==> src/rtl/lenet_frame_scheduler.sv <==
// Frame scheduler for the LeNet capture path: arms the pixel core for one frame,
// launches the accelerator once the buffer is full, latches the class and enforces gap/timeout.
module lenet_frame_scheduler #(
    parameter int unsigned GAP_FRAMES = 2,
    parameter int unsigned TIMEOUT    = 1_000_000,
    parameter int unsigned TO_W       = $clog2(TIMEOUT + 1)
) (
    input  logic       clk25,
    input  logic       rst_n,
    input  logic       trig,
    input  logic       auto_en,
    input  logic       frame_sync,
    input  logic       data_ready,
    input  logic       lenet_done,
    input  logic [3:0] lenet_class,
    output logic       lenet_signal,
    output logic       lenet_start,
    output logic [3:0] result,
    output logic       result_valid,
    output logic       busy,
    output logic       timeout_err,
    output logic       sync_err
);

    localparam int unsigned GW = (GAP_FRAMES > 1) ? $clog2(GAP_FRAMES) : 1;

    typedef enum logic [2:0] {
        S_IDLE,
        S_ARM,
        S_CAPTURE,
        S_START,
        S_RUN,
        S_GAP
    } state_t;

    state_t          state_q, state_d;
    logic [TO_W-1:0] to_cnt_q, to_cnt_d;
    logic [GW-1:0]   gap_cnt_q, gap_cnt_d;
    logic [3:0]      result_q, result_d;
    logic            result_valid_q, result_valid_d;
    logic            timeout_err_q, timeout_err_d;
    logic            sync_err_q, sync_err_d;
    logic            lenet_signal_q, lenet_start_q, busy_q;

    // State, counters and registered outputs; strobes decode from the next state.
    always_ff @(posedge clk25 or negedge rst_n) begin
        if (!rst_n) begin
            state_q        <= S_IDLE;
            to_cnt_q       <= '0;
            gap_cnt_q      <= '0;
            result_q       <= '0;
            result_valid_q <= 1'b0;
            timeout_err_q  <= 1'b0;
            sync_err_q     <= 1'b0;
            lenet_signal_q <= 1'b0;
            lenet_start_q  <= 1'b0;
            busy_q         <= 1'b0;
        end else begin
            state_q        <= state_d;
            to_cnt_q       <= to_cnt_d;
            gap_cnt_q      <= gap_cnt_d;
            result_q       <= result_d;
            result_valid_q <= result_valid_d;
            timeout_err_q  <= timeout_err_d;
            sync_err_q     <= sync_err_d;
            lenet_signal_q <= (state_d == S_ARM) || (state_d == S_CAPTURE);
            lenet_start_q  <= (state_d == S_START);
            busy_q         <= (state_d != S_IDLE);
        end
    end

    always_comb begin
        state_d        = state_q;
        to_cnt_d       = to_cnt_q;
        gap_cnt_d      = gap_cnt_q;
        result_d       = result_q;
        result_valid_d = result_valid_q;
        timeout_err_d  = timeout_err_q;
        sync_err_d     = sync_err_q;
        case (state_q)
            S_IDLE: begin
                if (trig || auto_en) begin
                    state_d        = S_ARM;
                    result_valid_d = 1'b0;
                    timeout_err_d  = 1'b0;
                    sync_err_d     = 1'b0;
                end
            end
            S_ARM: begin
                if (frame_sync) state_d = S_CAPTURE;
            end
            S_CAPTURE: begin
                // A wrap before the buffer completes means the frame was lost.
                if (data_ready) begin
                    state_d = S_START;
                end else if (frame_sync) begin
                    sync_err_d = 1'b1;
                    gap_cnt_d  = '0;
                    state_d    = S_GAP;
                end
            end
            S_START: begin
                to_cnt_d = '0;
                state_d  = S_RUN;
            end
            S_RUN: begin
                to_cnt_d = to_cnt_q + TO_W'(1);
                if (lenet_done) begin
                    result_d       = lenet_class;
                    result_valid_d = 1'b1;
                    gap_cnt_d      = '0;
                    state_d        = S_GAP;
                end else if (to_cnt_q == TO_W'(TIMEOUT - 1)) begin
                    timeout_err_d = 1'b1;
                    gap_cnt_d     = '0;
                    state_d       = S_GAP;
                end
            end
            S_GAP: begin
                if (GAP_FRAMES == 0) begin
                    state_d = S_IDLE;
                end else if (frame_sync) begin
                    if (gap_cnt_q == GW'(GAP_FRAMES - 1)) state_d = S_IDLE;
                    else gap_cnt_d = gap_cnt_q + GW'(1);
                end
            end
            default: state_d = S_IDLE;
        endcase
    end

    assign lenet_signal = lenet_signal_q;
    assign lenet_start  = lenet_start_q;
    assign result       = result_q;
    assign result_valid = result_valid_q;
    assign busy         = busy_q;
    assign timeout_err  = timeout_err_q;
    assign sync_err     = sync_err_q;

endmodule

==> config.mk <==
export PLATFORM = ihp-sg13g2
export DESIGN_NAME = lenet_frame_scheduler
export DESIGN_NICKNAME = d
export VERILOG_FILES = /design/src/rtl/lenet_frame_scheduler.sv
export SDC_FILE = /design/constraint.sdc
export NUM_CORES = 1
export LEC_CHECK = 0
export BUFFER_PORTS_ARGS = -buffer_cell sg13g2_buf_2
export CORE_ASPECT_RATIO = 0.6
export CORE_UTILIZATION = 40
export DETAILED_ROUTE_END_ITERATION = 8
export GPL_TIMING_DRIVEN = 0
export HOLD_SLACK_MARGIN = 0.08
export PLACE_DENSITY = 0.65
export SLEW_MARGIN = 30
export SYNTH_ARGS = -nofsm -noshare
export SYNTH_HDL_FRONTEND = slang
export SYNTH_SLANG_ARGS = --single-unit
==> constraint.sdc <==
create_clock -name clk25 -period 1.63 [get_ports clk25]
set_input_delay 0.0815 -clock clk25 [delete_from_list [all_inputs] [get_ports clk25]]
set_output_delay 0.0815 -clock clk25 [all_outputs]
set_load 0.03 [all_outputs]
# Word-level counts from Yosys, hierarchy flattened
# Index checks and enable logic that the tools add are counted.
[word_totals] regBits=34 input_bits=11 output_inout_bits=10 elab_cells=68
[op_classes] n_addsub=2 eq_ne=17 muxes=26 reduce_logical=13
[op_table] op="$pmux 20 s2" n=1
[op_table] op="$mux 3" n=8
[op_table] op="$add 20x1->20 const B" n=1
[op_table] op="$eq 20x20->1 const B" n=1
[op_table] op="$pmux 3 s6" n=1
[op_table] op="$ne 2x2->1 const B" n=7
[op_table] op="$eq 3x2->1 const B" n=4
[op_table] op="$mux 1" n=12
[op_table] op="$reduce_and 4->1" n=2
[op_table] op="$eq 3x1->1 const B" n=2
[op_table] op="$eq 3x3->1 const B" n=2
[op_table] op="$pmux 1 s2" n=3
[op_table] op="$reduce_bool 2->1" n=3
[op_table] op="$reduce_bool 3->1" n=2
[op_table] op="$reduce_and 5->1" n=1
[op_table] op="$logic_not 3->1" n=1
[op_table] op="$ne 3x3->1 const B" n=1
[op_table] op="$pmux 1 s3" n=1
[op_table] op="$reduce_and 3->1" n=1
[op_table] op="$logic_or 1x1->1" n=2
[op_table] op="$reduce_and 2->1" n=1
[op_table] op="$add 1x1->1 const B" n=1

# Logic depth before layout (Yosys ltp)
# Gate-level depths: netlist (run 1).
[logic_depth] depth_word=6 depth_mapped=6 mapped_depth_nobuf=4

# Worst setup path after synthesis (run 1)
# No wires, ideal clock.
[synth_timing] kind="flip-flop to flip-flop" from="register to_cnt_q[0]" to="register to_cnt_q[17]" setup_ns=0.119 arrival_ns=0.951 required_time_ns=1.511 slack_ns=0.560 stages_incl_launch_ff=7 path_buffers=2 period_less_slack_ns=1.070 cell_sequence="dfrbpq_1 buf_8 nand4_1 buf_4 nor4_2 nand3_1 a21o_1"
[synth_between] elab_chain_len=2
[synth_rtl] element="start, declared" line="37" text="logic [TO_W-1:0] to_cnt_q, to_cnt_d;"
[synth_rtl] element="start signal, assigned" line="60" text="to_cnt_q <= to_cnt_d;"
[synth_rtl] element="$add 20x1->20" line="107" text="to_cnt_d = to_cnt_q + TO_W'(1);"
[synth_rtl] element="$pmux 20 s2" line="80" text="case (state_q)"
# No other way between the ends.
# A chain may end at the register's enable or synchronous reset.

# Final worst setup path (run 1)
[layout_timing] from="register state_q[2]" to="register to_cnt_q[19]"
[layout_between] elab_chain_len=2 word_cells_on_any_way=4 classes_between="2 x eq/ne; 1 x mux; 1 x reduce/logical"
[layout_rtl] element="start, declared" line="36" text="state_t state_q, state_d;"
[layout_rtl] element="start signal, assigned" line="59" text="state_q <= state_d;"
[layout_rtl] element="$eq 3x3->1 / $eq 3x2->1 (equally long branches)" line="80"
[layout_rtl] element="$pmux 20 s2 / $reduce_bool 2->1 (equally long branches)"
# Parallel ways exist; a longest one is shown, timed or not.

==> results of run 1 <==
==> repair_timing <==
item                                    4_1_cts  5_1_grt
hold buffers                                  6        0
hold endpoints to repair                      6        0
setup buffers                                 0        7
endpoints found under the setup margin        0        9
==> kinds of logic (layout without fill, tap and decap cells) <==
group	count (synthesis)	count (layout)	share of synthesized area [%]
simple gates	92	92	26.6
compound gates	48	48	14.0
flops	34	34	49.1
buf+inv	30	94	7.22
mux	5	5	2.68
xor+xnor	1	1	0.428
==> worst max-delay path, cell delays in order (launching register included) <==
cell and delay (ps):
dfrbpq_1 170, buf_2 80, buf_1 150, nor2b_1 220
a22oi_1 110, buf_2 120, buf_2 90, buf_1 160
a22oi_1 140, o21ai_1 80
==> area by class of cell <==
cell class	count	share of cell area, %
Multi-Input combinational cell	146	36.9
Timing Repair Buffer	49	11.4
Clock buffer	9	3.26
Inverter	18	2.44
Sequential cell	34	41.5
Clock inverter	6	0.814
Buffer	12	3.67
==> synthesized netlist by cell type, drive strengths merged, types with 7 or more instances <==
library cell	number	share of area, %
inv	18	2.9
o21ai	22	5.9
nor2	14	3.0
a21oi	13	3.5
nand4	9	2.9
dfrbpq	34	49
nor3	7	1.9
nand3	9	2.4
nand2	16	3.4
buf	12	4.3
nor4	15	5.8
==> sequential cells by signal (all words and copies together), names as in the netlist <==
register      count
lenet_start       1
state_q           3
busy              1
lenet_signal      1
timeout_err       1
gap_cnt_q         1
result_valid      1
result            4
sync_err          1
to_cnt_q         20
==> final timing paths <==
check	startpoint	end	slack (ps)	cells past startpoint
worst max-delay path	state_q[2]	to_cnt_q[19]	170	9
worst min-delay path	auto_en	lenet_signal	100	3
worst max register to register	state_q[2]	to_cnt_q[19]	170	9
worst min register to register	result_valid	result_valid	300	2
max in group asynchronous	rst_n	result[2]	1060	3
min in group asynchronous	rst_n	to_cnt_q[19]	260	2
==> power by group through the flow <==
stage	combinational [W]	clock (W)	sequential, W
finish	0.000898	0.000420	0.00143
global route	0.000988	0.000479	0.00145
CTS	0.000874	0.000435	0.00143
detailed placement	0.000858	0	0.00145
global placement	0.000805	0	0.00144
floorplan	0.000502	0	0.00152
==> placed cells by master (no fill, tap or decap), types with 2 or more instances in the layout <==
cell type	n
nor2b_1	4
buf_8	2
a21o_1	6
nand3b_1	3
dfrbpq_1	34
inv_1	24
mux2_1	5
and2_1	6
nand3_1	9
o21ai_1	22
nor4_1	12
a22oi_1	6
nor3_1	7
nand2_1	16
buf_4	13
nor2_1	14
buf_1	25
nor4_2	3
a21oi_1	13
buf_2	24
nand4_1	9
dlygate4sd3_1	6
==> through the flow <==
stage,instance area [um2],setup slack (ps),instances,power (W),hold WS [ps]
4_1_cts,3950,103,267,0.00274,84.3
2_1_floorplan,3390,560,210,0.00202,177
3_5_place_dp,3690,144,246,0.00230,261
3_3_place_gp,3570,301,230,0.00225,271
6_report,4010,169,274,0.00275,96.3
5_1_grt,4010,49.8,274,0.00291,93.0
==> per-layer routing <==
layer	vias up	routed length (um)	GRT usage [%]
Metal5	-	14	0
Metal4	2	149	0
Metal3	46	3490	11.4
Metal2	838	3040	12.7
Metal1	906	-	-
==> reports/metrics.yaml, run 1 <==
status: "finished clean"
via_per_inst: 6.54
hold_viol: 0
fin_util_pct: 49.7
die_x_um: 154
drv_fanout: 0
seqPwrFrac_pct: 52.1
critPathRequiredTime_ps: 1740
seqCellArea_mm2: 0.00167
grt_max_degree: 9
antenna_found_initial: 0
route.detailed.drc: 0
firstDrtPassIters: 4
ios: 21
drv_slew: 0
finalSetupTns_ps: 0
die_h_um: 106
numCtsBuffers: 9
clock-sinks: 34
grt_pass1_wl_mm: 11.1
synth.avg_cell_area_um2: 16.1
internal_power_w: 0.00195
gp_congestion: 0.476
hpwlAfterDp_mm: 4.89
power.share.combinational_pct: 32.6
finalCriticalPeriod_ps: 1460
ant_nets: 0
hp-class: "input pin to flip-flop"
switching_share_pct: 29.0
nWellTaps: 0
synth-seq-cells: 34
nFillCells: 499
crit_type: "flip-flop to flip-flop"
n_antenna_cell: 0
h-tree-depth: 3
cts_tree: "built"
rsz0062_at_grt: "no"
start_util_pct: 42.0
portBuffers: 20
power.density_mw_per_mm2: 686
vdd_ir_drop_max_uv: 5570
max_cap_violations: 0
cp-start-kind: "flip-flop"
grt_pass1_vias: 1864
final_layout_size_suffix_gt1_share_pct: 16.8
grt.total_usage_pct: 5.99
setup_violations: 0
wl_per_cell_um: 24.4
worst_slew_pin_slew_ps: 408
net-switching-power_w: 0.000798
finClkSkew_ps: 5.62
synth_area_mm2: 0.00339
area_growth_pct: 18.2
clockBufferDepth: 2
cts.clk_slew.worst_paths_ps: 40
slew_headroom_pct: 83.7
num_vias: 1792
wirelength_mm: 6.69
endpoint_kind: "flip-flop"
dieArea_mm2: 0.0164
core_area_mm2: 0.00807
rows: 18
final_nets: 281
pwr-share-clk_pct: 15.3
cts_root_buffer: "buf_4"
finalCritPeriodShare_pct: 89.6
synth-main-ff-cell: "dfrbpq_1"
drt_iter0_drc: 88
cp_data_arrival_time_ps: 1570
clock.fmax_mhz: 685
post_cts_resized: 0
grt-ovfl-total: 0
ys_types: 32
ys.warnings.count: 1
p_leak_nw: 267
syn_nets: 221
multiInputGateArea_mm2: 0.00148
insertion_delay_ps: 230
worst-path-max-fanout: 8
yosysSeqAreaShare_pct: 49.1
synthCells: 210
Note: power is estimated with default switching activity, not from simulation.
==> run 2: changes to the inputs <==
--- a/config.mk
+++ b/config.mk
@@ -12,6 +12,7 @@
 export GPL_TIMING_DRIVEN = 0
 export HOLD_SLACK_MARGIN = 0.08
 export PLACE_DENSITY = 0.65
+export SETUP_SLACK_MARGIN = 0.2
 export SLEW_MARGIN = 30
 export SYNTH_ARGS = -nofsm -noshare
 export SYNTH_HDL_FRONTEND = slang
==> reports/metrics.yaml, run 2 (synthesis results as in run 1) <==
pre_cts_ws_ps: 144  # unchanged
ios: 21  # unchanged
core_area_mm2: 0.00807  # unchanged
firstDrtPassIters: 4  # unchanged
area_growth_pct: 19.6
whs_path_depth: 3  # unchanged
h-tree-depth: 3  # unchanged
fin_util_pct: 50.3  # +0.58 points
largest_reg_flops: 20  # unchanged
multiInputGateArea_mm2: 0.00150  # +1.5%
die_x_um: 154  # unchanged
hold_viol: 0  # unchanged
insertion_delay_ps: 230  # about the same
hpwlAfterDp_mm: 4.89  # unchanged
regMostFlops: "to_cnt_q"
endpoint_kind: "flip-flop"
rows: 18  # unchanged
final_nets: 283  # +0.71%
cts_root_buffer: "buf_4"
via_per_inst: 6.52  # -0.34%
clock-sinks: 34  # unchanged
setup_violations: 0  # unchanged
cts.clk_slew.worst_paths_ps: 40  # about the same
ant_nets: 0  # unchanged
grt_pass1_vias: 1877  # +0.70%
drt_iter0_drc: 95  # +8.0%
grt_max_degree: 9  # unchanged
grt-ovfl-total: 0  # unchanged
grt.total_usage_pct: 6.08  # +0.087 points
wirelength_mm: 6.78  # +1.3%
wl_per_cell_um: 24.6  # +0.60%
num_vias: 1799  # +0.39%
portBuffers: 20  # unchanged
numCtsBuffers: 9  # unchanged
clock.fmax_mhz: 749  # +9.4%
cp-start-kind: "flip-flop"
rsz0062_at_grt: "no"
final_common_cell: "dfrbpq_1"
dp_cells: 246  # unchanged
final_cells: 276  # +0.73%
worst-path-max-fanout: 8  # unchanged
slew_headroom_pct: 84.1  # +0.37 points
finalCriticalPeriod_ps: 1340  # -125 ps
layout_common_cells: "34 x dfrbpq_1, 30 x buf_2, 24 x inv_1"
antenna_found_initial: 0  # unchanged
drv_slew: 0  # unchanged
final_layout_size_suffix_gt1_share_pct: 19.9  # +3.1 points
status: "finished clean"
seqCellArea_mm2: 0.00167  # unchanged
p_leak_nw: 266  # -0.24%
setup_ws_ps: 294  # +125 ps
power.density_mw_per_mm2: 686  # about the same
cp_data_arrival_time_ps: 1450  # -120 ps
n_antenna_cell: 0  # unchanged
max_cap_violations: 0  # unchanged
worst_slew_pin_slew_ps: 399  # -9.35 ps
cts_tree: "built"
nFillCells: 488  # -2.2%
gp_congestion: 0.476  # unchanged
crit_type: "flip-flop to flip-flop"
route.detailed.drc: 0  # unchanged
reg2regPathDepth: 6  # -3
die_h_um: 106  # unchanged
hold_slack_ps: 96.7  # +0.388 ps
start_util_pct: 42.0  # unchanged
nWellTaps: 0  # unchanged
finalCritPeriodShare_pct: 82.0  # -7.7 points
finClkSkew_ps: 4.77  # -0.845 ps
critPathRequiredTime_ps: 1740  # about the same
clockBufferDepth: 2  # unchanged
drv_fanout: 0  # unchanged
hp-class: "input pin to flip-flop"
vdd_ir_drop_max_uv: 5590  # +0.52%
dieArea_mm2: 0.0164  # unchanged
grt_pass1_wl_mm: 11.2  # +1.3%
finalSetupTns_ps: 0  # unchanged
## run 2: cell count changes in the layout (fill, tap and decap cells not counted), sizes merged
| cell | change |
|---|---|
| buf | +2 |
## run 2: final timing paths
kind	startpoint	endpoint	slack [ps]
setup reg to reg	to_cnt_q[6]	to_cnt_q[17]	290
max in group asynchronous	rst_n	result[2]	1050
hold / removal	auto_en	lenet_signal	100
setup / recovery	to_cnt_q[6]	to_cnt_q[17]	290
hold reg to reg	result_valid	result_valid	300
min in group asynchronous	rst_n	to_cnt_q[9]	270
## run 2: power breakdown
part	total [W]	internal [W]	switching, W
Combinational	0.000928	0.000384	0.000544
Clock	0.000419	0.000213	0.000206
Sequential	0.00143	0.00137	0.0000600
## run 2: timing repair
| item | in CTS | in global routing |
|---|---|---|
| endpoints found under the hold margin | 6 | 0 |
| gates resized for setup | 1 | 9 |
| pin swaps | 3 | 3 |
| setup buffers | 3 | 6 |
| setup endpoints to repair | 13 | 20 |
| hold buffers | 6 | 0 |
## run 2: worst max-delay path, cell delays in order (launching register included)
cell      delay, ps
dfrbpq_1        240
nand4_1         160
buf_4           110
buf_1           160
or4_2           320
nor4_1          130
a21o_1          100
## run 2: area by class of cell
cell class / instances / area share, %
Sequential cell: 34 / 41.1
Multi-Input combinational cell: 146 / 37.0
Timing Repair Buffer: 51 / 11.9
Buffer: 12 / 3.62
Clock buffer: 9 / 3.22
Inverter: 18 / 2.42
Clock inverter: 6 / 0.805
## run 2: metal layers
| metal | vias up | wire length, um | GRT usage, % |
|---|---|---|---|
| Metal5 | - | 22 | 0 |
| Metal1 | 908 | - | - |
| Metal2 | 840 | 3100 | 12.9 |
| Metal3 | 45 | 3500 | 11.5 |
| Metal4 | 6 | 156 | 0 |
## run 2: through the flow
| step | power, W | cell area (um2) |
|---|---|---|
| final | 0.00278 | 4060 |
| after global routing | 0.00294 | 4060 |
| after CTS | 0.00275 | 3980 |
| after detailed placement | 0.00230 | 3690 |
| after global placement | 0.00225 | 3570 |
| after floorplan | 0.00202 | 3390 |
==> run 3: changes to the inputs <==
--- a/config.mk
+++ b/config.mk
@@ -11,7 +11,7 @@
 export DETAILED_ROUTE_END_ITERATION = 8
 export GPL_TIMING_DRIVEN = 0
 export HOLD_SLACK_MARGIN = 0.08
-export PLACE_DENSITY = 0.65
+export PLACE_DENSITY = 0.67
 export SETUP_SLACK_MARGIN = 0.2
 export SLEW_MARGIN = 30
 export SYNTH_ARGS = -nofsm -noshare
==> constraint.sdc (replaced) <==
create_clock -name clk25 -period 1.2 [get_ports clk25]
set_input_delay 0.06 -clock clk25 [delete_from_list [all_inputs] [get_ports clk25]]
set_output_delay 0.06 -clock clk25 [all_outputs]
set_load 0.03 [all_outputs]
==> reports/metrics.yaml, run 3 (synthesis results as in run 1) <==
cp_data_arrival_time_ps: 1330  # -120 ps
clock-sinks: 34  # unchanged
final_common_cell: "buf_2"
final_nets: 313  # +11%
setup_ws_ps: -12.0  # -306 ps
rsz0062_at_grt: "yes"
nWellTaps: 0  # unchanged
finalPower_w: 0.00443  # +59%
cts.clk_slew.worst_paths_ps: 40  # about the same
worst-path-max-fanout: 7  # -1
h-tree-depth: 3  # unchanged
via_per_inst: 6.23  # -4.4%
dieArea_mm2: 0.0164  # unchanged
hold_viol: 0  # unchanged
cp-start-kind: "flip-flop"
hp-class: "input pin to flip-flop"
area_growth_pct: 39.3
cts_tree: "built"
die_x_um: 154  # unchanged
finalCriticalPeriod_ps: 1210  # -124 ps
final_cells: 306  # +11%
hold_slack_ps: 129  # +32.4 ps
cp_slowest_cell: "dfrbpq_2"
layout_common_cells: "37 x buf_2, 33 x dfrbpq_1, 27 x buf_1"
drt_iter0_drc: 115  # +21%
n_antenna_cell: 0  # unchanged
start_util_pct: 42.0  # unchanged
grt_pass1_vias: 1941  # +3.4%
route.detailed.drc: 0  # unchanged
fin_util_pct: 58.6  # +8.3 points
vdd_ir_drop_max_uv: 7230  # +29%
die_h_um: 106  # unchanged
drv_fanout: 0  # unchanged
grt.total_usage_pct: 6.83  # +0.76 points
regMostFlops: "to_cnt_q"
status: "complete, but fails checks"
gp_congestion: 0.480  # +0.99%
dp_cells: 246  # unchanged
portBuffers: 20  # unchanged
wirelength_mm: 7.87  # +16%
slew_headroom_pct: 89.4  # +5.2 points
clock.fmax_mhz: 825  # +10%
grt_max_degree: 9  # unchanged
finalSetupTns_ps: -12.0  # -12.0 ps
rows: 18  # unchanged
ant_nets: 0  # unchanged
largest_reg_flops: 20  # unchanged
final_layout_size_suffix_gt1_share_pct: 32.0  # +12 points
max_cap_violations: 0  # unchanged
ios: 21  # unchanged
worst_slew_pin_slew_ps: 267  # -132 ps
grt-ovfl-total: 0  # unchanged
power.density_mw_per_mm2: 937  # +37%
hpwlAfterDp_mm: 4.93  # +0.79%
crit_type: "flip-flop to flip-flop"
num_vias: 1906  # +5.9%
setup_violations: 1  # +1
finClkSkew_ps: 4.52  # -0.250 ps
clockBufferDepth: 2  # unchanged
numCtsBuffers: 9  # unchanged
wl_per_cell_um: 25.7  # +4.7%
grt_pass1_wl_mm: 12.2  # +8.9%
core_area_mm2: 0.00807  # unchanged
crit_chain: "buf_8, buf_16, nand4_1, buf_2, buf_8, buf_16, or3_2, buf_2, a21oi_2, o21ai_1"
p_leak_nw: 247  # -7.3%
insertion_delay_ps: 230  # about the same
critPathRequiredTime_ps: 1320  # -420 ps
violations: "negative setup slack"
endpoint_kind: "flip-flop"
antenna_found_initial: 0  # unchanged
drv_slew: 0  # unchanged
finalCritPeriodShare_pct: 101  # +19 points
cts_root_buffer: "buf_4"
firstDrtPassIters: 4  # unchanged
worst_path_largest_cell_delay_ps: 190  # -130 ps
==> run 3: changes by cell type in the layout (fill, tap and decap cells not counted), sizes merged <==
cell / previous run / this run
dlygate4sd3: 6 / 8
buf: 66 / 94
==> run 3: worst max-delay path, delay by kind of cell, from the launching register on <==
kind | cells | cell delay [ps]
AO/OA/AOI/OAI | 2 | 110
AND/OR/NAND/NOR | 2 | 270
flip-flops | 1 | 190
buffers and inverters | 6 | 510
==> run 3: timing repair <==
| item | in CTS | in global routing |
|---|---|---|
| endpoints found under the setup margin | 33 | 32 |
| setup buffers | 26 | 11 |
| endpoints found under the hold margin | 8 | 0 |
| gates resized for setup | 53 | 18 |
| hold buffers | 8 | 0 |
| pin swaps | 26 | 13 |
==> run 3: final cells by class <==
| type | instances | area [um2] |
|---|---|---|
| multi-input cells | 146 | 1620 |
| inverters | 18 | 99.8 |
| fillers | 411 | 3340 |
| flip-flops and latches | 34 | 1670 |
| clock buffers | 9 | 131 |
| plain buffers | 12 | 200 |
| clock inverters | 6 | 32.7 |
| repair buffers | 81 | 978 |
==> run 3: path summary, 6_finish.rpt <==
path	startpoint	to	slack, ps	depth (start not counted)
setup / recovery	to_cnt_q[0]	to_cnt_q[12]	-10	10
hold reg to reg	result_valid	result_valid	290	2
min in group asynchronous	rst_n	to_cnt_q[17]	210	2
hold / removal	frame_sync	lenet_signal	130	4
max in group asynchronous	rst_n	to_cnt_q[5]	700	3
setup reg to reg	to_cnt_q[0]	to_cnt_q[12]	-10	10
==> run 3: per-stage QoR <==
| step | worst slack, ps | cell area [um2] |
|---|---|---|
| finish | -12.0 | 4720 |
| global route | -67.2 | 4720 |
| CTS | 8.22 | 4550 |
| floorplan | 152 | 3410 |
| detailed placement | -298 | 3710 |
| global placement | -96.1 | 3590 |
==> run 3: metal layers <==
metal	global-route usage, %	up-vias	wire, um
Metal1	-	971	-
Metal2	15.4	876	3520
Metal3	12.2	57	4030
Metal4	0.117	2	280
Metal5	0	-	40
==> run 3: power breakdown <==
group          switching [W]  internal [W]
clock               0.000284      0.000289
sequential         0.0000854       0.00187
combinational       0.000916      0.000982
total                0.00129       0.00314
